<file path="config.mk">
export PLATFORM = asap7
export DESIGN_NAME = axis_nn_stream_ctrl
export DESIGN_NICKNAME = d
export VERILOG_FILES = /design/src/rtl/nn_stream_pkg.sv /design/src/rtl/axis_skid2.sv /design/src/rtl/axis_nn_stream_ctrl.sv
export SDC_FILE = /design/constraint.sdc
export NUM_CORES = 1
export LEC_CHECK = 0
export BUFFER_PORTS_ARGS = -buffer_cell BUFx2_ASAP7_75t_R
export CAP_MARGIN = 10
export CORE_UTILIZATION = 49
export CORNER = BC
export DETAILED_ROUTE_END_ITERATION = 10
export PLACE_DENSITY = 0.91
export SLEW_MARGIN = 10
export SYNTH_ARGS = -nofsm -noshare
export SYNTH_HDL_FRONTEND = slang
export SYNTH_SLANG_ARGS = --single-unit
</file>
<file path="constraint.sdc">
# times in ps, capacitances in fF
create_clock -name aclk -period 230 [get_ports aclk]
set_clock_uncertainty 10 [all_clocks]
set_input_delay 11.5 -clock aclk [delete_from_list [all_inputs] [get_ports aclk]]
set_output_delay 11.5 -clock aclk [all_outputs]
set_load 1 [all_outputs]
</file>
<file path="src/rtl/nn_stream_pkg.sv">
// Shared types and constants for the ANN stream controller family.
// Holds the controller state encoding and the address-width helper.
package nn_stream_pkg;

  typedef enum logic [2:0] {
    IDLE,
    LOAD_W,
    LOAD_IN,
    START,
    WAIT,
    READ,
    DRAIN,
    FLUSH
  } state_e;

  localparam int DEF_DATA_W    = 128;
  localparam int DEF_WB_WORDS  = 7;
  localparam int DEF_IN_WORDS  = 4;
  localparam int DEF_OUT_WORDS = 2;
  localparam int DEF_CNT_W     = 16;

  // A depth-1 memory still needs a 1-bit address port.
  function automatic int clog2_min1(input int depth);
    return (depth <= 1) ? 1 : $clog2(depth);
  endfunction

endpackage

</file>
<file path="src/rtl/axis_skid2.sv">
// Two-entry output buffer: push lands one cycle after the BRAM read, head is presented on valid.
// Head data/last stay stable while the consumer stalls; caller must not push when full without a pop.
module axis_skid2 #(
  parameter int DATA_W = 128
) (
  input  logic              aclk,
  input  logic              aresetn,
  input  logic              push_i,
  input  logic [DATA_W-1:0] push_dat_i,
  input  logic              push_last_i,
  output logic              m_vld_o,
  output logic [DATA_W-1:0] m_dat_o,
  output logic              m_last_o,
  input  logic              m_rdy_i,
  output logic [1:0]        occ_o
);

  logic [DATA_W-1:0] dat_q [2];
  logic [1:0]        last_q;
  logic              wr_q;
  logic              rd_q;
  logic [1:0]        occ_q;
  logic              pop;

  assign pop      = (occ_q != 2'd0) && m_rdy_i;
  assign m_vld_o  = (occ_q != 2'd0);
  assign m_dat_o  = dat_q[rd_q];
  assign m_last_o = last_q[rd_q];
  assign occ_o    = occ_q;

  always_ff @(posedge aclk) begin
    if (!aresetn) begin
      wr_q   <= 1'b0;
      rd_q   <= 1'b0;
      occ_q  <= 2'd0;
      last_q <= 2'b00;
    end else begin
      if (push_i) begin
        dat_q[wr_q]  <= push_dat_i;
        last_q[wr_q] <= push_last_i;
        wr_q         <= ~wr_q;
      end
      if (pop) begin
        rd_q <= ~rd_q;
      end
      occ_q <= occ_q + {1'b0, push_i} - {1'b0, pop};
    end
  end

endmodule

</file>
<file path="src/rtl/axis_nn_stream_ctrl.sv">
// AXI-Stream front-end for the ANN core: loads weight/input BRAMs, starts the core, streams results.
// Input 1 word/cycle, START 1 cycle after the last beat; results stall without loss on m_axis_tready low.
module axis_nn_stream_ctrl
  import nn_stream_pkg::*;
#(
  parameter int DATA_W    = DEF_DATA_W,
  parameter int WB_WORDS  = DEF_WB_WORDS,
  parameter int IN_WORDS  = DEF_IN_WORDS,
  parameter int OUT_WORDS = DEF_OUT_WORDS,
  parameter int CNT_W     = DEF_CNT_W
) (
  input  logic                                aclk,
  input  logic                                aresetn,
  input  logic                                cfg_keep_weights,
  output logic                                s_axis_tready,
  input  logic [DATA_W-1:0]                   s_axis_tdata,
  input  logic                                s_axis_tvalid,
  input  logic                                s_axis_tlast,
  input  logic                                m_axis_tready,
  output logic [DATA_W-1:0]                   m_axis_tdata,
  output logic                                m_axis_tvalid,
  output logic                                m_axis_tlast,
  output logic                                nn_start,
  input  logic                                nn_ready,
  output logic                                wb_ena,
  output logic [DATA_W/8-1:0]                 wb_wea,
  output logic [clog2_min1(WB_WORDS)-1:0]     wb_addra,
  output logic [DATA_W-1:0]                   wb_dina,
  output logic                                k_ena,
  output logic [DATA_W/8-1:0]                 k_wea,
  output logic [clog2_min1(IN_WORDS)-1:0]     k_addra,
  output logic [DATA_W-1:0]                   k_dina,
  output logic                                a_enb,
  output logic [clog2_min1(OUT_WORDS)-1:0]    a_addrb,
  input  logic [DATA_W-1:0]                   a_doutb,
  output logic                                weights_valid,
  output logic [CNT_W-1:0]                    stat_pkts,
  output logic [CNT_W-1:0]                    stat_errs
);

  localparam int WB_AW  = clog2_min1(WB_WORDS);
  localparam int IN_AW  = clog2_min1(IN_WORDS);
  localparam int OUT_AW = clog2_min1(OUT_WORDS);
  localparam int MAX_WORDS = (WB_WORDS > IN_WORDS)
                           ? ((WB_WORDS > OUT_WORDS) ? WB_WORDS : OUT_WORDS)
                           : ((IN_WORDS > OUT_WORDS) ? IN_WORDS : OUT_WORDS);
  localparam int CW = clog2_min1(MAX_WORDS);
  localparam int BE_W = DATA_W / 8;
  localparam logic [CW-1:0] WB_LAST  = CW'(WB_WORDS - 1);
  localparam logic [CW-1:0] IN_LAST  = CW'(IN_WORDS - 1);
  localparam logic [CW-1:0] OUT_LAST = CW'(OUT_WORDS - 1);

  function automatic logic [CNT_W-1:0] sat_inc(input logic [CNT_W-1:0] v);
    return (v == '1) ? v : v + CNT_W'(1);
  endfunction

  state_e            state_q;
  logic [CW-1:0]     cnt_q;
  logic              tready_q;
  logic              has_w_q;
  logic              wv_q;
  logic              start_q;
  logic              wb_ena_q;
  logic [WB_AW-1:0]  wb_addr_q;
  logic [DATA_W-1:0] wb_din_q;
  logic              k_ena_q;
  logic [IN_AW-1:0]  k_addr_q;
  logic [DATA_W-1:0] k_din_q;
  logic              rd_vld_q;
  logic              rd_last_q;
  logic [CNT_W-1:0]  pkts_q;
  logic [CNT_W-1:0]  errs_q;

  logic              beat;
  logic              pop;
  logic              issue;
  logic [1:0]        occ;

  assign beat = s_axis_tvalid && tready_q;
  assign pop  = m_axis_tvalid && m_axis_tready;
  // A pop in this cycle frees a slot before the issued word can land, so a steady
  // tready stream never bubbles while at most two words are ever owed to the buffer.
  assign issue = (state_q == READ) && ((int'(occ) + int'(rd_vld_q) - int'(pop)) < 2);

  assign s_axis_tready = tready_q;
  assign nn_start      = start_q;
  assign wb_ena        = wb_ena_q;
  assign wb_wea        = {BE_W{wb_ena_q}};
  assign wb_addra      = wb_addr_q;
  assign wb_dina       = wb_din_q;
  assign k_ena         = k_ena_q;
  assign k_wea         = {BE_W{k_ena_q}};
  assign k_addra       = k_addr_q;
  assign k_dina        = k_din_q;
  assign a_enb         = issue;
  assign a_addrb       = cnt_q[OUT_AW-1:0];
  assign weights_valid = wv_q;
  assign stat_pkts     = pkts_q;
  assign stat_errs     = errs_q;

  always_ff @(posedge aclk) begin
    if (!aresetn) begin
      state_q   <= IDLE;
      cnt_q     <= '0;
      tready_q  <= 1'b0;
      has_w_q   <= 1'b0;
      wv_q      <= 1'b0;
      start_q   <= 1'b0;
      wb_ena_q  <= 1'b0;
      wb_addr_q <= '0;
      wb_din_q  <= '0;
      k_ena_q   <= 1'b0;
      k_addr_q  <= '0;
      k_din_q   <= '0;
      rd_vld_q  <= 1'b0;
      rd_last_q <= 1'b0;
      pkts_q    <= '0;
      errs_q    <= '0;
    end else begin
      wb_ena_q  <= 1'b0;
      k_ena_q   <= 1'b0;
      start_q   <= 1'b0;
      rd_vld_q  <= issue;
      rd_last_q <= issue && (cnt_q == OUT_LAST);
      case (state_q)
        IDLE: begin
          if (s_axis_tvalid) begin
            tready_q <= 1'b1;
            cnt_q    <= '0;
            if (cfg_keep_weights && wv_q) begin
              has_w_q <= 1'b0;
              state_q <= LOAD_IN;
            end else begin
              has_w_q <= 1'b1;
              state_q <= LOAD_W;
            end
          end
        end
        LOAD_W: begin
          if (beat) begin
            if (s_axis_tlast) begin
              errs_q   <= sat_inc(errs_q);
              wv_q     <= 1'b0;
              tready_q <= 1'b0;
              state_q  <= IDLE;
            end else begin
              wb_ena_q  <= 1'b1;
              wb_addr_q <= cnt_q[WB_AW-1:0];
              wb_din_q  <= s_axis_tdata;
              if (cnt_q == WB_LAST) begin
                cnt_q   <= '0;
                state_q <= LOAD_IN;
              end else begin
                cnt_q <= cnt_q + CW'(1);
              end
            end
          end
        end
        LOAD_IN: begin
          if (beat) begin
            if (s_axis_tlast && (cnt_q != IN_LAST)) begin
              errs_q   <= sat_inc(errs_q);
              tready_q <= 1'b0;
              state_q  <= IDLE;
            end else begin
              k_ena_q  <= 1'b1;
              k_addr_q <= cnt_q[IN_AW-1:0];
              k_din_q  <= s_axis_tdata;
              if (cnt_q == IN_LAST) begin
                cnt_q <= '0;
                if (s_axis_tlast) begin
                  tready_q <= 1'b0;
                  start_q  <= 1'b1;
                  state_q  <= START;
                end else begin
                  errs_q  <= sat_inc(errs_q);
                  wv_q    <= 1'b0;
                  state_q <= FLUSH;
                end
              end else begin
                cnt_q <= cnt_q + CW'(1);
              end
            end
          end
        end
        START: begin
          if (has_w_q) begin
            wv_q <= 1'b1;
          end
          state_q <= WAIT;
        end
        WAIT: begin
          if (nn_ready) begin
            state_q <= READ;
          end
        end
        READ: begin
          if (issue) begin
            if (cnt_q == OUT_LAST) begin
              cnt_q   <= '0;
              state_q <= DRAIN;
            end else begin
              cnt_q <= cnt_q + CW'(1);
            end
          end
        end
        DRAIN: begin
          if (pop && m_axis_tlast) begin
            pkts_q  <= pkts_q + CNT_W'(1);
            state_q <= IDLE;
          end
        end
        FLUSH: begin
          if (beat && s_axis_tlast) begin
            tready_q <= 1'b0;
            state_q  <= IDLE;
          end
        end
        default: state_q <= IDLE;
      endcase
    end
  end

  axis_skid2 #(
    .DATA_W (DATA_W)
  ) u_out_buf (
    .aclk        (aclk),
    .aresetn     (aresetn),
    .push_i      (rd_vld_q),
    .push_dat_i  (a_doutb),
    .push_last_i (rd_last_q),
    .m_vld_o     (m_axis_tvalid),
    .m_dat_o     (m_axis_tdata),
    .m_last_o    (m_axis_tlast),
    .m_rdy_i     (m_axis_tready),
    .occ_o       (occ)
  );

endmodule
</file>
**Word level (Yosys, flattened, before mapping)**

Memory sizes are Yosys's and may differ from the RTL's. A register that Yosys moved wholly into a read port is not among the register bits.
Cells that the tools add are included.

- Register bits after elaboration: 313
- Bits in writable memories: 256
- Output and inout bits: 462
- Logic and storage cells: 159
- Memories kept: 1

Memories:

| name | depth | width | read ports | clocked after memory_dff | write ports | RTL line | source |
|---|---|---|---|---|---|---|---|
| u_out_buf.dat_q | 2 | 128 | 1 | 1 | 1 | axis_skid2.sv:18 | `logic [DATA_W-1:0] dat_q [2];` |

- Add/subtract/negate cells: 7
- $lt $le $gt $ge: 4
- Equality and inequality tests: 29
- Mux-type cells: 63
- Bitwise operators: 8
- Reduce and logical (&&, ||, !) cells: 27

Operators by type and width:

| cell | count |
|---|---|
| $mux W16 | 7 |
| $mux W3 | 22 |
| $add A16 B1 Y16 const B | 2 |
| $pmux W16 S2 | 1 |
| $mux W1 | 26 |
| $ne A2 B2 Y1 const B | 13 |
| $pmux W3 S8 | 1 |
| $eq A16 B16 Y1 const B | 1 |
| $eq A3 B3 Y1 const B | 5 |
| $pmux W3 S4 | 1 |
| $reduce_and A3 Y1 | 4 |
| $reduce_and A6 Y1 | 2 |
| $reduce_and A10 Y1 | 1 |
| $eq A3 B2 Y1 const B | 3 |
| $logic_and A1 B1 Y1 | 9 |
| $ne A3 B3 Y1 const B | 3 |
| $not A1 Y1 | 8 |
| $reduce_and A8 Y1 | 1 |
| $reduce_bool A4 Y1 | 2 |
| $reduce_and A7 Y1 | 1 |
| $eq A3 B1 Y1 const B | 2 |
| $reduce_or A5 Y1 | 1 |
| $lt A1 B2 Y1 const B | 2 |
| $lt A4 B3 Y1 const B | 1 |
| other kinds (17) | 19 |

**Depth between registers and ports, before layout**

Gate-level depths: netlist of run 1.

- Word-level depth: 7
- Mapped depth: 9
- Depth with buffers taken out: 7

**Hierarchy**

From an unflattened synthesis of run 1, not the netlist that was laid out.

- Cell total of the unflattened synthesis: 2,808
- Area total of the unflattened synthesis: 356.131 µm²

Modules (own cells, without submodules):

| module | times used | cells each | area each (µm²) | seq. area each (µm²) |
|---|---|---|---|---|
| axis_nn_stream_ctrl | 1 | 1,510 | 189.730 | 89.521 |
| axis_skid2 | 1 | 1,298 | 166.402 | 76.691 |

**Worst setup path after synthesis of run 1**

Ideal clock, no wire load.

- Kind: register -> register
- Start: register state_q[0]
- End: register pkts_q[9], in the netlist stat_pkts[9]
- Library setup time: 15.0 ps
- Arrival: 207.1 ps
- Slack: -2.1 ps
- Cell stages (with the launch flop): 8
- Cell sequence: DFFHQNx1 -> INVx1 -> OR3x1 -> OR3x2 -> BUFx3 -> OR4x1 -> XNOR2x2 -> AND2x2

- Cells in the longest elaborated chain, start to end: 2

Ends and longest elaborated chain:

| element | RTL line | source |
|---|---|---|
| start, declared | axis_nn_stream_ctrl.sv:57 | `state_e state_q;` |
| start signal, assigned | axis_nn_stream_ctrl.sv:103 | `state_q <= IDLE;` |
| start signal, assigned | axis_nn_stream_ctrl.sv:132 | `state_q <= LOAD_IN;` |
| start signal, assigned | axis_nn_stream_ctrl.sv:135 | `state_q <= LOAD_W;` |
| $eq A3 B3 Y1 | axis_nn_stream_ctrl.sv:125 | `case (state_q)` |
| $reduce_and A2 Y1 (no source line) | -- |  |
| end signal, assigned | axis_nn_stream_ctrl.sv:209 | `pkts_q <= pkts_q + CNT_W'(1);` |
| end, declared | axis_nn_stream_ctrl.sv:71 | `logic [CNT_W-1:0] pkts_q;` |

Every way passes these cells.
A chain may end at the register's enable or synchronous reset.

==> results of run 1 <==
[cell families after synthesis]
kind of cell              Yosys count  synth area share
buffers and inverters             667             0.104
AOI/OAI and AO/OA                 717             0.212
and+or+nand+nor                   799             0.202
xor gates and xnor gates           16           0.00741
DFF                               570             0.474
[tightest hold or removal path, delay by kind of cell]
family,cells,cell delay (ps)
buffers and inverters,6,71
AOI/OAI and AO/OA,1,21
[layout make-up]
cell class                      count  area [sq um]  area share
Tap cell                          246          7.17      0.0129
Timing Repair Buffer             2490           197       0.355
Clock buffer                       44          11.7      0.0211
Clock inverter                      8          1.27     0.00228
Multi-Input combinational cell   1536           152       0.274
Inverter                          443          19.5      0.0350
Sequential cell                   570           166       0.299
[registers in the layout (all words and copies together) (netlist names), 2 cells and up, named ones only]
| signal | cells |
|---|---|
| wb_addra | 3 |
| u_out_buf.dat_q | 256 |
| u_out_buf.last_q | 2 |
| stat_pkts | 16 |
| wb_dina | 128 |
| state_q | 3 |
| stat_errs | 16 |
| cnt_q | 3 |
| u_out_buf.occ_o | 2 |
| k_dina | 128 |
| k_addra | 2 |
[power breakdown]
group	total (mW)	leakage, nW	switching, mW	internal [mW]
registers	4.98	84.6	0.479	4.50
logic	4.13	310	1.78	2.35
clock network	2.93	12.3	1.46	1.47
total	12.0	407	3.72	8.32
[path summary, 6_finish.rpt]
| check | cells past startpoint | slack [ps] | end | startpoint |
|---|---|---|---|---|
| worst min register to register | 1 | 32 | stat_errs[15] | stat_errs[15] |
| worst max-delay path | 6 | -41 | m_axis_tdata[114] | flop |
| worst max register to register | 8 | -17 | k_dina[84] | state_q[0] |
| worst min-delay path | 7 | -0.0005 | wb_dina[57] | s_axis_tdata[57] |
[Yosys cell counts (8+ instances only)]
cell type	instances
BUFx2	207
NAND2x1	406
OAI21x1	8
NOR2x1	268
AND3x1	28
BUFx3	11
AO21x1	276
OR4x1	12
INVx1	439
OA21x2	140
AND2x2	31
OR3x1	22
XNOR2x2	13
DFFHQNx1	570
OA211x2	270
[per-stage QoR]
step | TNS, ps | area [sq um] | cells | setup slack, ps
finish | -4457 | 556 | 5337 | -41.3
floorplan | 0 | 350 | 2769 | 1.12
CTS | -2089 | 479 | 4440 | -20.1
global route | -5775 | 556 | 5337 | -45.2
global placement | 0 | 407 | 3628 | 0.476
detailed placement | -15.9 | 407 | 3628 | -3.17
[repair_timing]
| action | in CTS | in global routing |
|---|---|---|
| hold buffers | 742 | 829 |
| setup endpoints to repair | 168 | 374 |
| resized for setup | 61 | 187 |
| setup buffers | 13 | 26 |
| cloned | 5 | 44 |
| pin swaps | 0 | 21 |
| endpoints found under the hold margin | 568 | 350 |
[routing by layer]
| layer | track usage | part of all wire | up-vias |
|---|---|---|---|
| M5 | 0.0786 | 0.11 | 86 |
| M2 | 0.301 | 0.22 | 20398 |
| M1 | - | - | 13395 |
| M3 | 0.347 | 0.49 | 6136 |
| M6 | 0.00357 | 0.0037 | 34 |
| M7 | 0 | 0.0052 | - |
| M4 | 0.0880 | 0.16 | 1715 |
==> metrics.md, run 1 <==
| Metric | Value |
|---|---|
| Status | `complete, but fails checks` |
| Failing checks | `hold timing, setup timing` |
| Initial drt markers | `1,307` |
| Congestion Overflow GR | `0` |
| Period utilization | `1.18` |
| Largest net degree at the start of global routing | `121` |
| Final ANT Viol Nets | `0` |
| Peak supply drop | `14,900 uV` |
| Core area | `706 sq um` |
| Startpoint types | `flop` |
| Mapped Cells | `2,769` |
| Initial core utilization | `0.496` |
| Crit Path Category | `flop to output pin` |
| Max stage delay on crit path | `52 ps` |
| FF+latch count, synth | `570` |
| Area grow syn2layout | `58.6%` |
| Mapped Avg Cell Area | `0.127 sq um` |
| Most frequent cells in the layout | `2,271 x BUFx2, 565 x DFFHQNx1, 438 x INVx1` |
| Final worst slack | `-41.3 ps` |
| Sequential share of the synthesized area | `0.474` |
| Crit end category | `output pin` |
| First-pass GRT wire length | `17,400 um` |
| Hold_ws | `-0.000513 ps` |
| Unrepaired setup endpoints after global routing | `yes` |
| Clock Latency Late Sink | `78 ps` |
| # setup viols final | `314` |
| M4 WL post-DR | `2970 um` |
| PortBufs | `724` |
| Post-synthesis net count | `3,032` |
| Synthesized area | `350 sq um` |
| Cell Rows | `98` |
| H-tree Lvls | `1` |
| Worst Path Max Fanout | `11` |
| Top FF cell, synth | `DFFHQNx1` |
| CTS sink count | `570` |
| Endpoint arrival time on the critical path | `250 ps` |
| DRC Markers | `0` |
| Die Y | `28.7 um` |
| Pwr/cell area | `21,700 mW/mm^2` |
| M3 WL | `8840 um` |
| Tot GR Track Use | `0.166` |
| Fin util | `0.787` |
| M2 Wirelength | `4010 um` |
| Detailed-route via count | `41,764` |
| Antenna Cells | `0` |
| Hold/Removal Path Class | `primary input to flop` |
| Synth async-reset ratio | `0` |
| Die Area | `826 sq um` |
| Max Cap Viol | `0` |
| Post-DP HPWL | `6640 um` |
| Total power | `12.0 mW` |
| CTS Buf Count | `28` |
| Yosys warnings | `1` |
| First drt pass iteration count | `5` |
| Slew Limit Headroom | `0.487` |
| Area leader, netlist | `DFFHQNx1` |
| Vias in the first global route | `30,171` |
| Final Max Slew Viols | `0` |
| Vias/cell | `7.83` |
| Worst path top cell family by delay | `buffers and inverters` |
| Gp weighted congestion | `0.629` |
| Cells taking the most area after synthesis | `DFFHQNx1 47%, NAND2x1 10%, OA211x2 9.0%` |
| Worst EP required | `209 ps` |
| Die width | `28.7 um` |
| IO Count | `725` |
| Final hold vios | `0` |
| Static Leakage | `407 nW` |
| WL per Instance | `3.38 um` |
| CP bufs+invs | `4` |
| CTS clk-pin slew, worst paths | `25 ps` |
| Root Driver | `BUFx8` |
| Netlist cell types | `42` |
| Commonest non-fill, non-tap cell in the layout | `BUFx2` |
| Routed WL | `18,100 um` |
| Worst-margin pin slew | `164 ps` |
| CTS tree | `done` |
| CP max stage cell | `DFFHQNx3` |
| Synth top area share | `0.474` |
| Share of layout cells above drive strength 1 | `0.610` |
| Final period demand of the worst path | `271 ps` |
| Maximum clock path buffer count | `3` |
| Fmax | `3690 MHz` |
| Fillcell total | `1,794` |
| Fin nets | `5,332` |
| Critical Path, Cell by Cell | `BUFx6f, BUFx3, BUFx12f, NAND2x1, OA21x2, BUFx2` |
(Power assumes the default switching activity.)
==> run 2: changes to the inputs <==
--- a/config.mk
+++ b/config.mk
@@ -11,6 +11,7 @@
 export CORNER = BC
 export DETAILED_ROUTE_END_ITERATION = 10
 export PLACE_DENSITY = 0.91
+export REMOVE_ABC_BUFFERS = 1
 export SLEW_MARGIN = 10
 export SYNTH_ARGS = -nofsm -noshare
 export SYNTH_HDL_FRONTEND = slang
==> metrics.md, run 2 (synthesized netlist as in run 1, its figures left out) <==
| Metric | Value |
|---|---|
| Status | `complete, but fails checks` |
| Failing checks | `setup timing` |
| Worst slack, placed | `0.355 ps (+3.53 ps)` |
| Cell Rows | `98 (unchanged)` |
| Period utilization | `1.16 (-0.0177)` |
| FF-to-FF End | `k_dina[41]` |
| Final worst slack | `-37.2 ps (+4.07 ps)` |
| Startpoint types | `flop` |
| WL per Instance | `3.23 um (-4.4%)` |
| Area grow syn2layout | `57.4%` |
| Fin util | `0.781 (-0.00583)` |
| Hold path depth | `7 (unchanged)` |
| First-pass GRT wire length | `16,600 um (-4.2%)` |
| IO Count | `725 (unchanged)` |
| Maximum clock path buffer count | `3 (unchanged)` |
| PortBufs | `724 (unchanged)` |
| Reg-to-Reg Start | `state_q[1]` |
| Endpoint arrival time on the critical path | `246 ps (-4 ps)` |
| Fmax | `3740 MHz (+1.5%)` |
| H-tree Lvls | `1 (unchanged)` |
| Max reg flops | `256 (unchanged)` |
| Worst EP required | `209 ps (about the same)` |
| Largest reg by FF count | `u_out_buf.dat_q` |
| Static Leakage | `402 nW (-1.2%)` |
| Int Power | `8.24 mW (-0.97%)` |
| Switching power | `3.66 mW (-1.6%)` |
| Peak supply drop | `15,200 uV (+1.7%)` |
| Multi-input gate area | `154 sq um (+0.80%)` |
| Worst-margin pin slew | `143 ps (-21.6 ps)` |
| Largest net degree at the start of global routing | `99 (-18%)` |
| Slew Limit Headroom | `0.554 (+0.0676)` |
| Tot GR Track Use | `0.157 (-0.00912)` |
| Hold/Removal Path Class | `primary input to flop` |
| CTS sink count | `570 (unchanged)` |
| Final Max Slew Viols | `0 (unchanged)` |
| Root Driver | `BUFx8` |
| Die width | `28.7 um (unchanged)` |
| Worst Path Max Fanout | `30 (+19)` |
| DRC Markers | `0 (unchanged)` |
| Final hold vios | `0 (unchanged)` |
| Share of layout cells above drive strength 1 | `0.611 (+0.00128)` |
| Vias in the first global route | `29,802 (-1.2%)` |
| Unrepaired setup endpoints after global routing | `yes` |
| Die Y | `28.7 um (unchanged)` |
| Sw frac | `0.308 (-0.00127)` |
| Register Area | `166 sq um (about the same)` |
| Die Area | `826 sq um (unchanged)` |
| R2R Setup Slk | `-20 ps (-3 ps)` |
| Most frequent cells in the layout | `2,208 x BUFx2, 566 x DFFHQNx1, 437 x INVx1` |
| Post-DP HPWL | `6370 um (-4.1%)` |
| R2R depth | `7 (-1)` |
| Endpoint, Worst Hold | `wb_dina[42]` |
| Vias/cell | `7.66 (-2.2%)` |
| Fin nets | `5,283 (-0.92%)` |
| CTS clk-pin slew, worst paths | `25 ps (about the same)` |
| Initial core utilization | `0.496 (unchanged)` |
| CTS tree | `done` |
| Commonest non-fill, non-tap cell in the layout | `BUFx2` |
| Pwr/cell area | `21,600 mW/mm^2 (-0.42%)` |
| Gp weighted congestion | `0.623 (-0.86%)` |
| Detailed-route via count | `40,478 (-3.1%)` |
| Core area | `706 sq um (unchanged)` |
| Clk pwr share | `0.240 (-0.003)` |
| Min-Delay Startpoint | `s_axis_tdata[42]` |
| CTS Buf Count | `28 (unchanged)` |
| Final ANT Viol Nets | `0 (unchanged)` |
| Seq pwr share | `0.420 (+0.006)` |
| Antenna Cells | `0 (unchanged)` |
| M2 Wirelength | `3980 um (-0.80%)` |
| M4 WL post-DR | `2980 um (+0.30%)` |
| # setup viols final | `359 (+14%)` |
| Logic pwr share | `0.340 (-0.003)` |
| M3 WL | `8370 um (-5.4%)` |
| Routed WL | `17,100 um (-5.3%)` |
| Crit Path Category | `flop to output pin` |
| Initial drt markers | `1,058 (-19%)` |
| Congestion Overflow GR | `0 (unchanged)` |
| First drt pass iteration count | `8 (+3)` |
| Max Cap Viol | `0 (unchanged)` |
| Final period demand of the worst path | `267 ps (-4.07 ps)` |
| Clock Latency Late Sink | `84 ps (+6 ps)` |
| Hold_ws | `1.45 ps (+1.45 ps)` |
| Crit end category | `output pin` |
| Fillcell total | `1,721 (-4.1%)` |
## run 2: worst max-delay path by stage
| stage | slack [ps] | cells after the start | startpoint | to |
|---|---|---|---|---|
| after floorplan | -571 | 4 | state_q[1] | k_addra[0] |
| after global placement | 2 | 6 | state_q[2] | k_dina[91] |
| after detailed placement | 0.4 | 7 | state_q[2] | stat_errs[3] |
| after CTS | -24 | 5 | flop | m_axis_tdata[108] |
| after global routing | -41 | 6 | flop | m_axis_tdata[74] |
| final | -37 | 5 | flop | m_axis_tdata[52] |
## run 2: area by class of cell
type / instances / share of cell area
Clock buffer: 39 / 0.0200
Clock inverter: 12 / 0.00196
Inverter: 443 / 0.0353
Multi-Input combinational cell: 1534 / 0.279
Sequential cell: 570 / 0.301
Tap cell: 246 / 0.0130
Timing Repair Buffer: 2443 / 0.350
## run 2: critical path: stages, from the launching register on
cell      delay (ps)
DFFHQNx3          57
BUFx6f            21
BUFx12f           18
NAND2x2           17
OA21x2            19
BUFx2             15
## run 2: per-stage QoR
step / cells / TNS, ps / cell area [sq um] / total power, mW
after global placement: 3612 / 0 / 406 / 7.66
after floorplan: 2545 / -351336 / 333 / 7.15
final: 5287 / -4670 / 552 / 11.9
after CTS: 4438 / -2594 / 480 / 10.8
after detailed placement: 3612 / 0 / 406 / 7.69
after global routing: 5287 / -5496 / 552 / 12.0
## run 2: metal layers
metal / part of all wire / vias to the layer above / track usage
M4: 0.17 / 1358 / 0.0845
M2: 0.23 / 19945 / 0.301
M7: 0.0014 / - / 0
M1: - / 13292 / -
M6: 0.00094 / 8 / 0
M3: 0.49 / 5837 / 0.327
M5: 0.10 / 38 / 0.0570
## run 2: power groups by stage
stage               Sequential (mW)  Clock [mW]  Combinational, mW
floorplan                      5.01           0               2.13
detailed placement             5.00           0               2.69
global route                   5.00        2.90               4.09
global placement               4.99           0               2.67
CTS                            4.88        2.75               3.15
finish                         5.00        2.85               4.05
## run 2: timing repair
item | in CTS | in global routing
pin swaps | 8 | 38
endpoints found under the hold margin | 568 | 340
hold buffers | 741 | 806
setup buffers | 15 | 29
gates cloned | 19 | 16
endpoints found under the setup margin | 141 | 282
resized for setup | 79 | 175
==> run 3: changes to the inputs <==
--- a/config.mk
+++ b/config.mk
@@ -12,6 +12,7 @@
 export DETAILED_ROUTE_END_ITERATION = 10
 export PLACE_DENSITY = 0.91
 export REMOVE_ABC_BUFFERS = 1
+export SKIP_LAST_GASP = 1
 export SLEW_MARGIN = 10
 export SYNTH_ARGS = -nofsm -noshare
 export SYNTH_HDL_FRONTEND = slang
==> metrics.md, run 3 (synthesized netlist as in run 1, its figures left out) <==
| Metric | Value |
|---|---|
| M4 WL post-DR | `2890 um (-2.9%)` |
| H-tree Lvls | `1 (unchanged)` |
| WL per Instance | `3.23 um (-0.21%)` |
| Static Leakage | `404 nW (+0.52%)` |
| TNS Setup | `-4685 ps (-14.6 ps)` |
| Fmax | `3760 MHz (+0.59%)` |
| CTS tree | `done` |
| Endpoint arrival time on the critical path | `244 ps (-2 ps)` |
| Congestion Overflow GR | `0 (unchanged)` |
| Core area | `706 sq um (unchanged)` |
| Final worst slack | `-35.7 ps (+1.57 ps)` |
| Largest net degree at the start of global routing | `99 (unchanged)` |
| Routed WL | `17,100 um (unchanged)` |
| Area grow syn2layout | `57.6%` |
| Maximum clock path buffer count | `3 (unchanged)` |
| Tot GR Track Use | `0.157 (about the same)` |
| Worst-margin pin slew | `203 ps (+60.8 ps)` |
| Pwr/cell area | `21,400 mW/mm^2 (-0.86%)` |
| Detailed-route via count | `40,783 (+0.75%)` |
| M2 Wirelength | `3920 um (-1.6%)` |
| Most frequent cells in the layout | `2,241 x BUFx2, 566 x DFFHQNx1, 437 x INVx1` |
| Fin nets | `5,294 (+0.21%)` |
| Initial drt markers | `1,131 (+6.9%)` |
| Final hold vios | `0 (unchanged)` |
| Share of layout cells above drive strength 1 | `0.607 (-0.00351)` |
| Clock Latency Late Sink | `79 ps (-5 ps)` |
| Slew Limit Headroom | `0.364 (-0.190)` |
| First drt pass iteration count | `4 (-4)` |
| CTS sink count | `570 (unchanged)` |
| Final ANT Viol Nets | `0 (unchanged)` |
| Startpoint types | `flop` |
| Crit end category | `output pin` |
| Cells after DPL | `3,612 (unchanged)` |
| Die Y | `28.7 um (unchanged)` |
| Largest reg by FF count | `u_out_buf.dat_q` |
| First-pass GRT wire length | `16,600 um (about the same)` |
| Worst EP required | `209 ps (about the same)` |
| Status | `complete, but fails checks` |
| Cell Rows | `98 (unchanged)` |
| Post-DP HPWL | `6370 um (unchanged)` |
| Hold/Removal Path Class | `primary input to flop` |
| Post-route insts no fill | `5,298 (+0.21%)` |
| Crit Path Category | `flop to output pin` |
| Die width | `28.7 um (unchanged)` |
| Vias/cell | `7.70 (+0.54%)` |
| Commonest non-fill, non-tap cell in the layout | `BUFx2` |
| CTS Buf Count | `28 (unchanged)` |
| Failing checks | `setup timing` |
| Worst path top cell family by delay | `flip-flops` |
| CTS clk-pin slew, worst paths | `18 ps (-7 ps)` |
| Hold_ws | `2.93 ps (+1.48 ps)` |
| Unrepaired setup endpoints after global routing | `yes` |
| CP max stage cell | `DFFHQNx3` |
| Period utilization | `1.16 (-0.00684)` |
| # setup viols final | `344 (-4.2%)` |
| Critical Path, Cell by Cell | `BUFx6f, BUFx12f, NAND2x1, OA21x2, BUFx2` |
| Die Area | `826 sq um (unchanged)` |
| PortBufs | `724 (unchanged)` |
| M3 WL | `8450 um (+0.97%)` |
| DRC Markers | `0 (unchanged)` |
| Max stage delay on crit path | `57 ps (about the same)` |
| Antenna Cells | `0 (unchanged)` |
| Final period demand of the worst path | `266 ps (-1.57 ps)` |
| Max reg flops | `256 (unchanged)` |
| Worst Path Max Fanout | `30 (unchanged)` |
| Root Driver | `BUFx8` |
| Final Max Slew Viols | `0 (unchanged)` |
| Area post-placement | `406 sq um (unchanged)` |
| Final Instance Area | `552 sq um (+0.13%)` |
| Gp weighted congestion | `0.623 (unchanged)` |
| Vias in the first global route | `29,906 (+0.35%)` |
| Max Cap Viol | `0 (unchanged)` |
| Initial core utilization | `0.496 (unchanged)` |
| Peak supply drop | `15,700 uV (+3.2%)` |
| IO Count | `725 (unchanged)` |
| Total power | `11.8 mW (-0.73%)` |
| CP bufs+invs | `3 (unchanged)` |
-- run 3: changes by cell type in the layout (fill, tap and decap cells not counted), moves of 3 or more --
cell	previous run	this run
BUFx12f	24	29
NAND2x2	92	70
NAND2x1	318	340
BUFx6f	51	44
BUFx2	2208	2241
BUFx16f	34	37
BUFx3	135	106
BUFx4	3	6
BUFx8	5	9
-- run 3: layout make-up --
type,instances,area [sq um]
well taps,246,7.17
inverters,443,19.5
fillers,1704,153
repair buffers,2455,195
clock buffers,39,11.1
multi-input cells,1533,152
clock inverters,12,1.08
flip-flops and latches,570,166
-- run 3: routing by layer --
layer  vias up  part of all wire  global-route usage
M7           -            0.0040            0.000943
M1       13312                 -                   -
M5          68              0.10              0.0598
M6          24            0.0029            0.000967
M2       20042              0.23               0.300
M4        1456              0.17              0.0832
M3        5881              0.49               0.326
-- run 3: power by group --
group	switching [mW]	total [mW]	internal [mW]
combinational	1.72	4.00	2.28
sequential	0.462	4.97	4.51
clock	1.44	2.85	1.40
-- run 3: timing repair --
| action | 4_1_cts | 5_1_grt |
|---|---|---|
| endpoints found under the hold margin | 568 | 340 |
| pin swaps | 4 | 40 |
| setup buffers | 15 | 36 |
| gates cloned | 19 | 22 |
| hold buffers | 741 | 804 |
| endpoints found under the setup margin | 141 | 277 |
| gates resized for setup | 72 | 131 |
-- run 3: worst paths after layout --
kind | slack (ps) | start | depth (start not counted) | to
setup / recovery | -36 | flop | 5 | m_axis_tdata[126]
hold / removal | 3 | s_axis_tdata[84] | 7 | wb_dina[84]
setup reg to reg | -21 | state_q[0] | 9 | k_dina[35]
hold reg to reg | 31 | stat_errs[6] | 1 | stat_errs[6]
-- run 3: worst reg2reg max path: cells and delay by family, from the launching register on --
family / cells / stage delay (ps)
simple gates: 4 / 89
compound gates: 1 / 20
flops: 1 / 42
buf+inv: 4 / 77
-- run 3: per-stage QoR --
| step | utilization | setup slack (ps) |
|---|---|---|
| 2_1_floorplan | - | -571 |
| 3_3_place_gp | 0.575 | 2.10 |
| 4_1_cts | 0.679 | -24.1 |
| 6_report | 0.783 | -35.7 |
| 5_1_grt | 0.783 | -39.1 |
| 3_5_place_dp | 0.575 | 0.355 |
